--- src/rtl/serial_full_subtractor_if.sv ---
// Operand/result bus for the bit-serial subtractor.
//   master : operand source / result sink side (drives in_valid, a, b, bin, res_ready)
//   slave  : subtractor side (drives in_ready, res_valid, diff, bout, busy)
// Signals:
//   in_valid/in_ready  operand handshake; a, b, bin sampled on acceptance
//   res_valid/res_ready result handshake; diff, bout held while res_valid
//   busy               subtractor is computing or holding an unaccepted result
interface serial_full_subtractor_if #(
  parameter int W = 8
);
  logic         in_valid;
  logic         in_ready;
  logic [W-1:0] a;
  logic [W-1:0] b;
  logic         bin;
  logic         res_valid;
  logic         res_ready;
  logic [W-1:0] diff;
  logic         bout;
  logic         busy;

  modport master (
    output in_valid, a, b, bin, res_ready,
    input  in_ready, res_valid, diff, bout, busy
  );

  modport slave (
    input  in_valid, a, b, bin, res_ready,
    output in_ready, res_valid, diff, bout, busy
  );
endinterface

--- src/rtl/serial_full_subtractor.sv ---
// Bit-serial W-bit subtractor: DIFF = A - B - BIN (mod 2^W), one bit per
// clock, LSB first, with a single borrow flip-flop between bits.
// Ports:
//   clk    in  rising-edge clock
//   rst_n  in  asynchronous active-low reset
//   bus    slave modport of serial_full_subtractor_if
//          (operands in via in_valid/in_ready, result out via res_valid/res_ready,
//           busy high while computing or holding a result)
module serial_full_subtractor #(
  parameter int W = 8
) (
  input  logic                     clk,
  input  logic                     rst_n,
  serial_full_subtractor_if.slave  bus
);

  localparam int CNT_W = $clog2(W);
  localparam logic [CNT_W-1:0] CNT_LAST = CNT_W'(W - 1);

  localparam logic [1:0] S_IDLE = 2'd0;
  localparam logic [1:0] S_RUN  = 2'd1;
  localparam logic [1:0] S_DONE = 2'd2;

  logic [1:0]       state_q,     state_d;
  logic [W-1:0]     a_sh_q,      a_sh_d;
  logic [W-1:0]     b_sh_q,      b_sh_d;
  logic [W-1:0]     res_sh_q,    res_sh_d;
  logic             br_q,        br_d;
  logic [CNT_W-1:0] cnt_q,       cnt_d;
  logic [W-1:0]     diff_q,      diff_d;
  logic             bout_q,      bout_d;
  logic             res_valid_q, res_valid_d;

  // Full-subtractor cell on the current LSBs
  logic         x_bit;
  logic         y_bit;
  logic         d_bit;
  logic         bo_bit;
  logic [W-1:0] res_shifted;

  assign x_bit  = a_sh_q[0];
  assign y_bit  = b_sh_q[0];
  assign d_bit  = x_bit ^ y_bit ^ br_q;
  assign bo_bit = (~x_bit & y_bit) | (~(x_bit ^ y_bit) & br_q);

  // New bits enter at the MSB so the first (LSB) bit lands at position 0
  // after W shifts.
  assign res_shifted = {d_bit, res_sh_q[W-1:1]};

  always_comb begin
    state_d     = state_q;
    a_sh_d      = a_sh_q;
    b_sh_d      = b_sh_q;
    res_sh_d    = res_sh_q;
    br_d        = br_q;
    cnt_d       = cnt_q;
    diff_d      = diff_q;
    bout_d      = bout_q;
    res_valid_d = res_valid_q;

    case (state_q)
      S_IDLE: begin
        if (bus.in_valid) begin
          a_sh_d   = bus.a;
          b_sh_d   = bus.b;
          br_d     = bus.bin;
          res_sh_d = '0;
          cnt_d    = '0;
          state_d  = S_RUN;
        end
      end
      S_RUN: begin
        a_sh_d   = a_sh_q >> 1;
        b_sh_d   = b_sh_q >> 1;
        res_sh_d = res_shifted;
        br_d     = bo_bit;
        cnt_d    = cnt_q + CNT_W'(1);
        if (cnt_q == CNT_LAST) begin
          // Only the completed word is published; partial bits stay internal.
          diff_d      = res_shifted;
          bout_d      = bo_bit;
          res_valid_d = 1'b1;
          state_d     = S_DONE;
        end
      end
      S_DONE: begin
        if (bus.res_ready) begin
          res_valid_d = 1'b0;
          state_d     = S_IDLE;
        end
      end
      default: state_d = S_IDLE;
    endcase
  end

  always_ff @(posedge clk or negedge rst_n) begin
    if (!rst_n) begin
      state_q     <= S_IDLE;
      a_sh_q      <= '0;
      b_sh_q      <= '0;
      res_sh_q    <= '0;
      br_q        <= 1'b0;
      cnt_q       <= '0;
      diff_q      <= '0;
      bout_q      <= 1'b0;
      res_valid_q <= 1'b0;
    end else begin
      state_q     <= state_d;
      a_sh_q      <= a_sh_d;
      b_sh_q      <= b_sh_d;
      res_sh_q    <= res_sh_d;
      br_q        <= br_d;
      cnt_q       <= cnt_d;
      diff_q      <= diff_d;
      bout_q      <= bout_d;
      res_valid_q <= res_valid_d;
    end
  end

  assign bus.in_ready  = (state_q == S_IDLE);
  assign bus.busy      = (state_q == S_RUN) || (state_q == S_DONE);
  assign bus.res_valid = res_valid_q;
  assign bus.diff      = diff_q;
  assign bus.bout      = bout_q;

endmodule

--- src/flat_wrapper.sv ---
// flat-port wrapper written by rule: the top's interface ports become plain ports
module serial_full_subtractor_flat 
#(
  parameter int W = 8
)
  (clk, rst_n, bus_in_valid, bus_a, bus_b, bus_bin, bus_res_ready, bus_in_ready, bus_res_valid, bus_diff, bus_bout, bus_busy);
  serial_full_subtractor_if #(.W(W)) bus_i ();
  input  logic clk;
  input  logic rst_n;
  input wire logic [$bits(bus_i.in_valid)-1:0] bus_in_valid;
  input wire logic [$bits(bus_i.a)-1:0] bus_a;
  input wire logic [$bits(bus_i.b)-1:0] bus_b;
  input wire logic [$bits(bus_i.bin)-1:0] bus_bin;
  input wire logic [$bits(bus_i.res_ready)-1:0] bus_res_ready;
  output wire logic [$bits(bus_i.in_ready)-1:0] bus_in_ready;
  output wire logic [$bits(bus_i.res_valid)-1:0] bus_res_valid;
  output wire logic [$bits(bus_i.diff)-1:0] bus_diff;
  output wire logic [$bits(bus_i.bout)-1:0] bus_bout;
  output wire logic [$bits(bus_i.busy)-1:0] bus_busy;
  assign bus_i.in_valid = bus_in_valid;
  assign bus_i.a = bus_a;
  assign bus_i.b = bus_b;
  assign bus_i.bin = bus_bin;
  assign bus_i.res_ready = bus_res_ready;
  assign bus_in_ready = bus_i.in_ready;
  assign bus_res_valid = bus_i.res_valid;
  assign bus_diff = bus_i.diff;
  assign bus_bout = bus_i.bout;
  assign bus_busy = bus_i.busy;
  serial_full_subtractor #(.W(W)) u_core (.clk(clk), .rst_n(rst_n), .bus(bus_i));
endmodule
--- config.mk ---
export PLATFORM = asap7
export DESIGN_NAME = serial_full_subtractor_flat
export DESIGN_NICKNAME = d
export VERILOG_FILES = /design/src/rtl/serial_full_subtractor_if.sv /design/src/rtl/serial_full_subtractor.sv /design/src/flat_wrapper.sv
export SDC_FILE = /design/constraint.sdc
export NUM_CORES = 1
export LEC_CHECK = 0
export BUFFER_PORTS_ARGS = -buffer_cell BUFx2_ASAP7_75t_R
export CORE_MARGIN = 1.5
export CORE_UTILIZATION = 55
export CORNER = WC
export DETAILED_ROUTE_END_ITERATION = 10
export HOLD_SLACK_MARGIN = 3.0
export MAX_ROUTING_LAYER = M5
export PLACE_DENSITY_LB_ADDON = 0.3
export SETUP_SLACK_MARGIN = 50.0
export SKIP_CTS_REPAIR_TIMING = 1
export SYNTH_ARGS = -nofsm -noshare
export SYNTH_HDL_FRONTEND = slang
export SYNTH_SLANG_ARGS = --single-unit
export TNS_END_PERCENT = 30
--- constraint.sdc ---
# times in ps, capacitances in fF
create_clock -name clk -period 390 [get_ports clk]
set_input_delay 19.5 -clock clk [delete_from_list [all_inputs] [get_ports clk]]
set_output_delay 19.5 -clock clk [all_outputs]
set_load 5 [all_outputs]
--- asap7_excerpts/config.mk ---
# Excerpt of asap7/config.mk
# The design's config.mk overrides what is set with ?=.
export DONT_USE_CELLS          = *x1p*_ASAP7* *xp*_ASAP7*
export DONT_USE_CELLS          += SDF* ICG*
export IO_PLACER_H             ?= M4
export IO_PLACER_V             ?= M5
export PLACE_DENSITY ?= 0.60
export MIN_ROUTING_LAYER       ?= M2
export MIN_CLK_ROUTING_LAYER   ?= M4
export MAX_ROUTING_LAYER       ?= M7
--- asap7_excerpts/tech.lef ---
# Excerpt of asap7/lef/asap7_tech_1x_201209.lef
LAYER M2
  TYPE ROUTING ;
  DIRECTION HORIZONTAL ;
  WIDTH 0.018 ;
  PITCH 0.045 0.036 ;
END M2
LAYER M3
  TYPE ROUTING ;
  DIRECTION VERTICAL ;
  PITCH 0.036 ;
  WIDTH 0.018 ;
END M3
LAYER M4
  TYPE ROUTING ;
  DIRECTION HORIZONTAL ;
  PITCH 0.048 ;
  WIDTH 0.024 ;
END M4
LAYER M5
  TYPE ROUTING ;
  DIRECTION VERTICAL ;
  PITCH 0.048 ;
  WIDTH 0.024 ;
END M5
LAYER M6
  TYPE ROUTING ;
  DIRECTION HORIZONTAL ;
  PITCH 0.064 ;
  WIDTH 0.032 ;
END M6
LAYER M7
  TYPE ROUTING ;
  DIRECTION VERTICAL ;
  PITCH 0.064 ;
  WIDTH 0.032 ;
  TYPE ROUTING ;
  DIRECTION VERTICAL ;
END M7
# Excerpt of asap7/lef/asap7sc7p5t_28_R_1x_220121a.lef
SITE asap7sc7p5t
  CLASS CORE ;
  SIZE 0.054 BY 0.270 ;
END asap7sc7p5t
--- asap7_excerpts/setRC.tcl ---
# Excerpt of asap7/setRC.tcl
# kohm/um and fF/um, for estimates until the routed wires are extracted.
set_layer_rc -layer M2 -resistance 4.62311E-02 -capacitance 1.84542E-01
set_layer_rc -layer M3 -resistance 3.63251E-02 -capacitance 1.53955E-01
set_layer_rc -layer M4 -resistance 2.03083E-02 -capacitance 1.89434E-01
set_layer_rc -layer M5 -resistance 1.93005E-02 -capacitance 1.71593E-01
set_layer_rc -layer M6 -resistance 1.18619E-02 -capacitance 1.76146E-01
set_layer_rc -layer M7 -resistance 1.25311E-02 -capacitance 1.47030E-01
set_wire_rc -signal -resistance 3.23151E-02 -capacitance 1.73323E-01
set_wire_rc -clock -resistance 5.13971E-02 -capacitance 1.44549E-01
--- asap7_excerpts/cells.lib ---
/* Excerpt of the cell library that the flow read, with its values unchanged. It holds, for a
   selection of cell families, the type with the most total area after synthesis of the first run.
   Some cells of the worst setup path after layout of the first run are included. Delay tables are
   given for some arcs of that path, cut to the rows and columns near its slews and loads. Where
   several tables fit an arc's edges, the slowest sets its delay; tables that set no delay on this
   path are left out. Units and nominal conditions, the same in each file, are given once. Other
   cells, attributes and tables are omitted. */
/* asap7/lib/NLDM/asap7sc7p5t_AO_RVT_SS_nldm_211120.lib.gz */
library (asap7sc7p5t_AO_RVT_SS_nldm_211120) {
  delay_model : table_lookup;
  capacitive_load_unit (1,ff);
  leakage_power_unit : "1pW";
  time_unit : "1ps";
  voltage_unit : "1V";
  nom_temperature : 100;
  nom_voltage : 0.63;
  operating_conditions (PVT_0P63V_100C) {
    process : 1;
    temperature : 100;
    voltage : 0.63;
  }
  lu_table_template (delay_template_7x7_x1) {
    variable_1 : input_net_transition;
    variable_2 : total_output_net_capacitance;
  }
  cell (AOI21x1_ASAP7_75t_R) {
    area : 0.11664;
    leakage_power () {
      value : 1808.77;
    }
    pin (Y) {
      direction : output;
      function : "(!A1 * !B) + (!A2 * !B)";
      max_capacitance : 23.04;
      timing () {
        related_pin : "B";
        timing_sense : negative_unate;
        timing_type : combinational;
        when : "(A1 * !A2)";
        cell_rise (delay_template_7x7_x1) {
          index_1 ("20, 40, 80");
          index_2 ("0.36, 0.72");
          values ( \
            "17.0664, 19.4792", \
            "21.4104, 24.5949", \
            "26.7855, 31.1011" \
          );
        }
      }
    }
    pin (A1) {
      direction : input;
      capacitance : 1.02945;
    }
    pin (A2) {
      direction : input;
      capacitance : 0.885352;
    }
    pin (B) {
      direction : input;
      capacitance : 1.06635;
    }
  }
}
/* asap7/lib/NLDM/asap7sc7p5t_INVBUF_RVT_SS_nldm_220122.lib.gz */
library (asap7sc7p5t_INVBUF_RVT_SS_nldm_211120) {
  lu_table_template (delay_template_7x7_x1) {
    variable_1 : input_net_transition;
    variable_2 : total_output_net_capacitance;
  }
  cell (BUFx5_ASAP7_75t_R) {
    area : 0.11664;
    pin (Y) {
      direction : output;
      function : "A";
      max_capacitance : 184.32;
      timing () {
        related_pin : "A";
        timing_sense : positive_unate;
        timing_type : combinational;
        cell_fall (delay_template_7x7_x1) {
          index_1 ("40, 80");
          index_2 ("11.52, 23.04, 46.08");
          values ( \
            "57.6762, 70.1283, 93.1997", \
            "71.0839, 83.3676, 106.416" \
          );
        }
      }
    }
    pin (A) {
      direction : input;
      capacitance : 0.587514;
    }
  }
}
/* asap7/lib/NLDM/asap7sc7p5t_OA_RVT_SS_nldm_211120.lib.gz */
library (asap7sc7p5t_OA_RVT_SS_nldm_211120) {
  lu_table_template (delay_template_7x7_x1) {
    variable_1 : input_net_transition;
    variable_2 : total_output_net_capacitance;
  }
  cell (OA211x2_ASAP7_75t_R) {
    area : 0.11664;
    leakage_power () {
      value : 2244.72;
    }
    pin (Y) {
      direction : output;
      function : "(A1 * B * C) + (A2 * B * C)";
      max_capacitance : 92.16;
      timing () {
        related_pin : "C";
        timing_sense : positive_unate;
        timing_type : combinational;
        when : "(A1 * A2 * B)";
        cell_fall (delay_template_7x7_x1) {
          index_1 ("10, 20");
          index_2 ("1.44, 2.88, 5.76");
          values ( \
            "56.8892, 63.1709, 73.0247", \
            "60.2558, 66.5479, 76.3532" \
          );
        }
      }
    }
    pin (A1) {
      direction : input;
      capacitance : 0.452518;
    }
    pin (A2) {
      direction : input;
      capacitance : 0.481403;
    }
    pin (B) {
      direction : input;
      capacitance : 0.364942;
    }
    pin (C) {
      direction : input;
      capacitance : 0.375156;
    }
  }
}
/* asap7/lib/NLDM/asap7sc7p5t_SEQ_RVT_SS_nldm_220123.lib */
library (asap7sc7p5t_SEQ_RVT_SS_nldm_220123) {
  lu_table_template (delay_template_7x7) {
    variable_1 : input_net_transition;
    variable_2 : total_output_net_capacitance;
  }
  cell (DFFASRHQNx1_ASAP7_75t_R) {
    area : 0.37908;
    leakage_power () {
      value : 4004.39;
    }
    pin (QN) {
      direction : output;
      function : "IQN";
      max_capacitance : 46.08;
      timing () {
        related_pin : "CLK";
        timing_sense : non_unate;
        timing_type : rising_edge;
        cell_fall (delay_template_7x7) {
          index_1 ("20, 40, 80");
          index_2 ("2.88, 5.76");
          values ( \
            "109.433, 129.978", \
            "116.347, 136.878", \
            "127.4, 147.952" \
          );
        }
      }
    }
    pin (CLK) {
      direction : input;
      capacitance : 0.433982;
    }
    pin (D) {
      direction : input;
      capacitance : 0.527811;
    }
    pin (RESETN) {
      direction : input;
      capacitance : 0.704025;
    }
    pin (SETN) {
      direction : input;
      capacitance : 1.02641;
    }
    ff (IQN,IQNN) {
      clear : "!SETN";
      clocked_on : "CLK";
      next_state : "!D";
      preset : "!RESETN";
    }
  }
}
/* asap7/lib/NLDM/asap7sc7p5t_SIMPLE_RVT_SS_nldm_211120.lib.gz */
library (asap7sc7p5t_SIMPLE_RVT_SS_nldm_211120) {
  cell (OR3x1_ASAP7_75t_R) {
    area : 0.08748;
    leakage_power () {
      value : 1201.74;
    }
    pin (Y) {
      direction : output;
      function : "(A) + (B) + (C)";
      max_capacitance : 46.08;
    }
    pin (A) {
      direction : input;
      capacitance : 0.549179;
    }
    pin (B) {
      direction : input;
      capacitance : 0.510903;
    }
    pin (C) {
      direction : input;
      capacitance : 0.511424;
    }
  }
}
* Word-level counts from Yosys, hierarchy flattened *
Cells that the tools add are included.

cells by class
  mux-type cells = 17
  add/sub/neg operators = 1
  bitwise gates (word level) = 7
  reduce and logical (&&, ||, !) cells = 8
  equality and inequality tests = 6

operators by type and width
  cell                                                  count
  case mux 8 bit (2 select lines)                       3
  2-to-1 mux 8 bit                                      3
  2-to-1 mux 2 bit                                      3
  case mux 2 bit (3 select lines)                       1
  case mux 3 bit (2 select lines)                       1
  AND reduction 3 bit                                   2
  != test 2 bit (second input constant)                 2
  case mux 1 bit (2 select lines)                       2
  AND reduction 2 bit                                   2
  nonzero test 2 bit                                    2
  adder 3 x 1 -> 3 bit (second input constant)          1
  equality test 3 bit (second input constant)           1
  2-to-1 mux 1 bit                                      3
  2-to-1 mux 3 bit                                      1
  bitwise AND 1 bit                                     2
  equality test 2 x 1 -> 1 bit (second input constant)  1
  equality test 2 bit (second input constant)           1
  zero test 2 bit                                       1
  != test 2 x 1 -> 1 bit (second input constant)        1
  NOT 1 bit                                             2
  XOR 1 bit                                             2
  logical OR 1 bit                                      1
  OR 1 bit                                              1

word-level totals
  output and inout port bits = 12
  flip-flop bits (word level) = 40

* Logic depth before layout (Yosys ltp) *
Gate-level depths: netlist of the first run.

  word-level depth = 5
  depth in mapped cells = 6
  mapped depth without buffers = 5

* Worst setup path before layout of the first run *
OpenSTA, ideal clock, no wires.

  path kind = reg-to-reg
  start = register u_core.cnt_q[0]
  end = register u_core.bout_q (netlist: u_core.bus.bout)
  setup slack = 48.6 ps
  data required time = 355.4 ps
  buffers on the path = 2
  setup time = 34.6 ps
  arrival = 306.8 ps
  clock period less this slack = 341.4 ps
  cell stages (with the launch flop) = 6
  cell sequence = DFFASRHQNx1 > BUFx6f > OR4x2 > NOR2x2 > BUFx12f > OA21x2

on the way
  longest elaborated chain between the ends = 2

RTL lines
  item                           line                           text
  start, declared                serial_full_subtractor.sv:29   logic [CNT_W-1:0] cnt_q, cnt_d;
  start signal, assigned         serial_full_subtractor.sv:113  cnt_q <= cnt_d;
  equality test 3 bit            serial_full_subtractor.sv:78   if (cnt_q == CNT_LAST) begin
  AND reduction 2 bit (no line)  -
  end signal, assigned           serial_full_subtractor.sv:115  bout_q <= bout_d;
  end, declared                  serial_full_subtractor.sv:31   logic bout_q, bout_d;

No other way between the ends.
A chain may end at the register's enable or synchronous reset.

* Worst setup path in the final report of the first run *
  start = register u_core.state_q[0]
  end = register u_core.b_sh_q[0]

on the way
  longest elaborated chain between the ends = 3
  elaborated cells on any way between the ends = 6
  classes of those cells = eq/ne: 2; mux: 1; reduce/logical: 3

RTL lines
  item                                                                    line                           text
  start, declared                                                         serial_full_subtractor.sv:24   logic [1:0] state_q, state_d;
  start signal, assigned                                                  serial_full_subtractor.sv:108  state_q <= state_d;
  equality test 2 x 1 -> 1 bit / zero test 2 bit (equally long branches)  serial_full_subtractor.sv:61   case (state_q)
  nonzero test 2 bit (no line) / != test 2 bit (equally long branches)    -
  AND reduction 2 bit (no line)                                           -
  end signal, assigned                                                    serial_full_subtractor.sv:110  b_sh_q <= b_sh_d;
  end, declared                                                           serial_full_subtractor.sv:26   logic [W-1:0] b_sh_q, b_sh_d;

Several ways; a longest one is shown, not always the timed one.

* Cells and area after synthesis of the first run, for the excerpt's cell types *
cells by type
  cell                           count  total area (um^2)
  DFFASRHQNx1                    39     14.784
  AOI21x1                        15     1.750
  OA211x2                        15     1.750
  OR3x1                          17     1.487
  types not in the excerpt (21)  101    8.529
  all cells                      187    28.300

* Cell delays on the worst setup path of the routed design of the first run *
Extracted parasitics: loads include the wires, and delays are computed at the effective capacitance, not at the whole load.

start of the path
  path kind = reg-to-reg
  clock arrival at the launching flip-flop = 76.9 ps

arcs
  cell         timing arc  edges       input wire delay (ps)  slew at the input (ps)  output load (fF)  cell delay (ps)
  DFFASRHQNx1  CLK->QN     rise->fall  0.0                    50.9                    3.28              122.1
  BUFx5        A->Y        fall->fall  0.3                    64.7                    12.29             66.1
  OR3x1        A->Y        fall->fall  2.0                    38.4                    0.56              47.1
  OA211x2      C->Y        fall->fall  0.0                    17.2                    1.15              58.0
  AOI21x1      B->Y        fall->rise  0.1                    22.5                    0.69              19.9

end of the path
  arrival = 392.6 ps
  data required time = 436.8 ps
  setup slack = 44.2 ps

==> results of run 1 <==
## metal layers
| metal | share of wire [%] | vias up | track usage (%) |
|---|---|---|---|
| M1 | - | 789 | - |
| M2 | 36 | 1097 | 14.4 |
| M3 | 50 | 129 | 11.4 |
| M4 | 9.4 | 22 | 1.84 |
| M5 | 3.8 | 0 | 2.41 |
| M6 | 0 | 0 | - |
| M7 | 0 | - | - |
## synth_stat cells
| master | count | area [sq um] |
|---|---|---|
| DFFASRHQNx1 | 39 | 14.8 |
| INVx1 | 32 | 1.40 |
| OR3x1 | 17 | 1.49 |
| AOI21x1 | 15 | 1.75 |
| OA211x2 | 15 | 1.75 |
| OA21x2 | 13 | 1.33 |
| NAND2x1 | 10 | 0.875 |
| BUFx2 | 8 | 0.583 |
| OAI22x1 | 6 | 0.875 |
| AO21x1 | 5 | 0.437 |
| OAI21x1 | 5 | 0.583 |
| AND2x2 | 4 | 0.350 |
| AND3x1 | 3 | 0.262 |
| BUFx3 | 2 | 0.175 |
| NOR2x1 | 2 | 0.175 |
| OR4x2 | 2 | 0.233 |
| AO32x1 | 1 | 0.117 |
| BUFx12f | 1 | 0.262 |
| BUFx6f | 1 | 0.146 |
| FAx1 | 1 | 0.204 |
| INVx2 | 1 | 0.0583 |
| NOR2x2 | 1 | 0.146 |
| OR2x4 | 1 | 0.117 |
| TIEHIx1 | 1 | 0.0437 |
| XOR2x2 | 1 | 0.160 |
## layout by cell type, fill, tap and decap left out
cell,n
BUFx2,64
DFFASRHQNx1,39
TIEHIx1,39
INVx1,31
OR3x1,17
OA211x2,15
AOI21x1,15
OA21x2,14
NAND2x1,10
OAI22x1,6
BUFx3,6
OAI21x1,5
AO21x1,5
BUFx6f,4
AND2x2,3
AND3x1,3
INVx2,2
OR4x2,2
NOR2x1,2
XOR2x2,1
NOR2x2,1
AND2x4,1
OR2x4,1
AO32x1,1
FAx1,1
BUFx8,1
BUFx10,1
BUFx5,1
## path summary, 6_finish.rpt
kind	endpoint	from	slack [ps]
worst max-delay path	u_core.b_sh_q[0]	u_core.state_q[0]	44
worst min-delay path	u_core.bus.res_valid	bus_res_ready	7
worst max register to register	u_core.b_sh_q[0]	u_core.state_q[0]	44
worst min register to register	u_core.res_sh_q[6]	u_core.res_sh_q[7]	81
max in group asynchronous	u_core.a_sh_q[0]	rst_n	310
min in group asynchronous	u_core.bus.diff[7]	rst_n	7
## worst min-delay path: stages
cell and delay [ps]:
BUFx2 19, BUFx2 25, AND3x1 38, OAI21x1 14
## flip-flops by register name (all words and copies together), names as in the netlist
signal / cells
u_core.a_sh_q: 8
u_core.b_sh_q: 8
u_core.br_q: 1
u_core.bus.bout: 1
u_core.bus.diff: 8
u_core.bus.res_valid: 1
u_core.cnt_q: 3
u_core.res_sh_q: 7
u_core.state_q: 2
## layout make-up
cell class                      instances  share of cell area, %
Multi-Input combinational cell        103                   29.9
Timing Repair Buffer                   70                   15.0
Sequential cell                        39                   40.2
Tie cell                               39                   4.64
Clock buffer                            7                   2.02
Tap cell                               52                   4.13
Inverter                               33                   4.01
## report_power, final
part           switching, mW  internal, mW  total [mW]  leakage, nW
sequential            0.0312         0.158       0.189         92.6
clock                 0.0273        0.0254      0.0527         12.3
combinational          0.146         0.141       0.288          234
## kinds of logic after synthesis
| group | after synthesis | share of synthesized area, % |
|---|---|---|
| other | 1 | 0.155 |
| flip-flops | 39 | 52.2 |
| adder cells (fa/ha/maj) | 1 | 0.721 |
| buffers and inverters | 45 | 9.27 |
| AND/OR/NAND/NOR | 40 | 12.9 |
| AO/OA/AOI/OAI | 60 | 24.2 |
| XOR/XNOR | 1 | 0.567 |
## stage by stage
stage          total power [mW]  hold slack, ps  utilization (%)
2_1_floorplan             0.427           -8.75                -
3_3_place_gp              0.461            55.8             67.2
3_5_place_dp              0.465            55.8             67.2
4_1_cts                   0.516           -41.0             68.7
5_1_grt                   0.550            4.38             73.5
6_report                  0.530            6.73             73.5
==> results by group, run 1 <==
Outcome
  • Status: finished, final reports clean

Routing
  • M2 WL: between 150 and 200 um
  • Antenna-violating nets left: 0
  • DRC viols: 0
  • WL per Instance: 1.52 um
  • Vias per Instance: 5.94
  • Routed vias: between 2,000 and 2,500
  • DR iter-0 viols: 46
  • WL final: 523 um
  • First-pass iteration count of the detailed router: 3
  • Routed wl M3: between 200 and 300 um
  • WL M4: slightly below 50 um

Flow run
  • Max Cap Viol: 0

Power and ir drop
  • VDD IR max: about 0.0031 V
  • Leakage: 339 nW
  • PwrDens: 14,400 nW/um^2

Clock network
  • Clk Latency, worst-skew pair: between 70 and 80 ps
  • CTS sink cnt: 39
  • Clock-pin transition on the worst setup and hold timing paths: roughly 51 ps
  • Root Driver: BUFx2
  • CTS tree: done
  • H-tree depth reported by CTS: 2
  • TritonCTS buffer count: 5
  • Maximum buffer depth of the clock tree: 2

Logic synthesis
  • Synth warn: 1
  • Syn Inst Count: about 190
  • Flops & latches, synth: 39
  • Sequential area share after synthesis: a little over half
  • Cell variety after synth: 25
  • Mapped Area: 28.3 sq um
  • Synthesized area per cell: roughly 0.15 sq um

Cells and area
  • Non-Filler Instances: between 300 and 400
  • Layout Cell Area excl Fill: between 30 and 40 sq um
  • Antenna diode count: 0
  • Layout cell share with drive strength beyond 1: about two fifths
  • Nets@finish: 313
  • Multi-input logic area: 11.0 sq um
  • FF/Latch Area: 14.8 sq um
  • Filler instances: roughly 280
  • Area growth, synth to finish: 29.9%

Worst setup path
  • Crit path max-delay family: flip-flops
  • Arrival time of the worst setup path: between 300 and 400 ps
  • Critical path buffers and inverters: 1
  • Critical path's slowest cell: DFFASRHQNx1
  • Worst r2r path cells: 4
  • Kind of critical path: reg2reg
  • Max incr delay on CP: 122 ps
  • Required @ worst endpoint: 437 ps
  • Levels on crit path: 4
  • CP Cell Sequence: BUFx5, OR3x1, OA211x2, AOI21x1
  • Critical path launch point type: flop
  • Crit path max fanout: 18
  • Crit. End Element: flop

Die
  • Die H: 10.2 um
  • Die Wd: roughly 10 um
  • I/O pin cnt: 33
  • Row count: 26
  • Die area: about 100 sq um
  • Initial core utilization: between 50% and 60%
  • Core area: ~50 sq um

Global route
  • Global-route wire length before repair: around 800 um
  • Largest net degree at the start of global routing: 25
  • Vias in the first global route: 1,801
  • Overall Global Routing Usage: ~8%
  • GR Overflow Total: 0

Place
  • IO Port Bufs: 32
  • Setup slack at placement: between 30 and 40 ps
  • Area after DPL: 33.7 sq um
  • Final Wtd Congestion: ~0.55
  • Post-Place Cells: 309
  • DPL Wire Length: 363 um

Timing
  • Period utilization: 88.7%
  • Fmax: 2890 MHz
  • Fin crit period: between 300 and 400 ps
  • RSZ-0062 raised after global routing: true
  • Final Hold Vio Count: 0
  • Setup_tns: 0 ps
  • Fin. max-slew vios: 0
  • Max_slew headroom: around 51%
  • Worst slew pin tran: about 160 ps
  • Clock skew: 7.79 ps
  • Setup Viol. Count Final: 0
  • Post-route setup slack: between 40 and 50 ps

Min path
  • Worst hold path class: in2reg
  • Worst hold path stage count: 4
Power figures use the tool's default switching activity.
==> run 2, diff against run 1 <==
==> constraint.sdc (replaced) <==
# times in ps, capacitances in fF
create_clock -name clk -period 410 [get_ports clk]
set_input_delay 20.5 -clock clk [delete_from_list [all_inputs] [get_ports clk]]
set_output_delay 20.5 -clock clk [all_outputs]
set_load 5 [all_outputs]
==> results by group, run 2 (same netlist as run 1, synthesis figures left out) <==
Die
  • Initial core utilization: between 50% and 60%
  • Row count: 26
  • Die Wd: slightly above 10 um
  • Die H: around 10 um
  • Core area: 50.0 sq um
  • I/O pin cnt: 33
  • Die area: between 100 and 150 sq um

Cells and area
  • Multi-input logic area: between 10 and 15 sq um
  • Most frequent cells in the layout: BUFx2, DFFASRHQNx1, TIEHIx1, INVx1, OR3x1
  • Layout cell share with drive strength beyond 1: a little under two fifths
  • Nets@finish: 300
  • Filler instances: 283
  • Antenna diode count: 0
  • FF/Latch Area: 14.8 sq um
  • Area growth, synth to finish: 24.9%
  • Most common cell after layout, fill and taps aside: BUFx2

Timing
  • Clock skew: between 7 and 8 ps
  • Period utilization: 90.8%
  • Worst slew pin tran: about 260 ps
  • Fin. max-slew vios: 0
  • Max_slew headroom: 19.7%
  • Setup_tns: 0 ps
  • Final Hold Vio Count: 0
  • WHS: 5.66 ps
  • RSZ-0062 raised after global routing: true
  • Fmax: approximately 2700 MHz
  • Setup Viol. Count Final: 0
  • Fin crit period: 372 ps
  • Post-route setup slack: roughly 38 ps

Routing
  • Antenna-violating nets left: 0
  • DRC viols: 0
  • DR iter-0 viols: 37
  • Routed vias: ~2,000
  • WL final: between 400 and 500 um
  • First-pass iteration count of the detailed router: 3
  • WL M4: roughly 30 um
  • WL per Instance: roughly 1.5 um
  • Vias per Instance: a little under 6
  • M2 WL: around 190 um
  • Routed wl M3: approximately 240 um

Worst setup path
  • Arrival time of the worst setup path: ~420 ps
  • Critical path's slowest cell: DFFASRHQNx1
  • Crit path max fanout: 16
  • Kind of critical path: reg2reg
  • Critical path launch point type: flop
  • CP Cell Sequence: OR4x2, NOR2x2, AND2x2, AO21x1
  • Flop2flop setup slack: around 38 ps
  • Crit. End Element: flop
  • Max incr delay on CP: roughly 120 ps
  • Required @ worst endpoint: approximately 460 ps

Clock network
  • Maximum buffer depth of the clock tree: 2
  • TritonCTS buffer count: 5
  • Root Driver: BUFx2
  • Clk Latency, worst-skew pair: 78 ps
  • Clock-pin transition on the worst setup and hold timing paths: 51 ps
  • CTS sink cnt: 39
  • CTS tree: done
  • H-tree depth reported by CTS: 2

Place
  • Final Wtd Congestion: roughly 0.54
  • Setup slack at placement: between 30 and 40 ps
  • DPL Wire Length: 344 um
  • IO Port Bufs: 32

Min path
  • Worst hold path class: in2async

Global route
  • Vias in the first global route: approximately 1,800
  • GR Overflow Total: 0
  • Global-route wire length before repair: a little under 800 um
  • Largest net degree at the start of global routing: 40
  • Overall Global Routing Usage: under 10%

Power and ir drop
  • PwrDens: approximately 14,000 nW/um^2
  • Power after layout: between 400 and 500 uW
  • Leakage: roughly 300 nW
  • VDD IR max: around 0.0032 V

Outcome
  • Status: finished, final reports clean

Flow run
  • Max Cap Viol: 0
run 2: cell count changes in the layout (fill, tap and decap cells not counted):
cell	before	now
OA21x2	14	13
BUFx6f	4	0
AND2x4	1	0
BUFx2	64	59
AND2x2	3	4
BUFx3	6	4
BUFx5	1	0
INVx1	31	32
INVx2	2	1
run 2: through the flow:
stage,utilization [%],area [sq um],std cells
final,70.6,35.3,330
after global routing,70.6,35.3,330
after CTS,67.8,33.9,311
after floorplan,-,30.0,225
after global placement,66.3,33.2,304
after detailed placement,66.3,33.2,304
run 2: worst paths after layout:
check	from	cells after the start	to
max	u_core.state_q[0]	4	u_core.bus.diff[7]
max in group asynchronous	rst_n	2	u_core.state_q[0]
min in group clk	bus_res_ready	4	u_core.bus.res_valid
min	rst_n	2	u_core.bus.diff[0]
max reg2reg	u_core.state_q[0]	4	u_core.bus.diff[7]
min reg2reg	u_core.res_sh_q[7]	1	u_core.res_sh_q[6]
run 2: final cells by class:
| type | instances | share of cell area, % |
|---|---|---|
| sequential | 39 | 41.8 |
| multi-input combinational | 102 | 30.7 |
| timing repair buffer | 58 | 12.1 |
| tie | 39 | 4.83 |
| tap | 52 | 4.29 |
| inverter | 33 | 4.13 |
| clock buffer | 7 | 2.10 |
run 2: power breakdown:
part,switching [mW],internal (mW),total (mW)
Clock,0.0265,0.0242,0.0506
Combinational,0.135,0.122,0.258
Sequential,0.0299,0.150,0.180
Total,0.192,0.297,0.489
run 2: critical path, delay by kind of cell, from the launching register on:
family           cells  cell delay [ps]
AND/OR/NAND/NOR      3              202
flip-flops           1              121
AO/OA/AOI/OAI        1               23
run 2: routing by layer:
layer  share of wire (%)  vias up  GRT usage (%)
M7                     0        -              -
M6                     0        0              -
M5                   4.3        0           2.53
M4                   6.2       27           2.12
M3                    50       98           11.9
M2                    39     1082           12.5
M1                     -      761              -
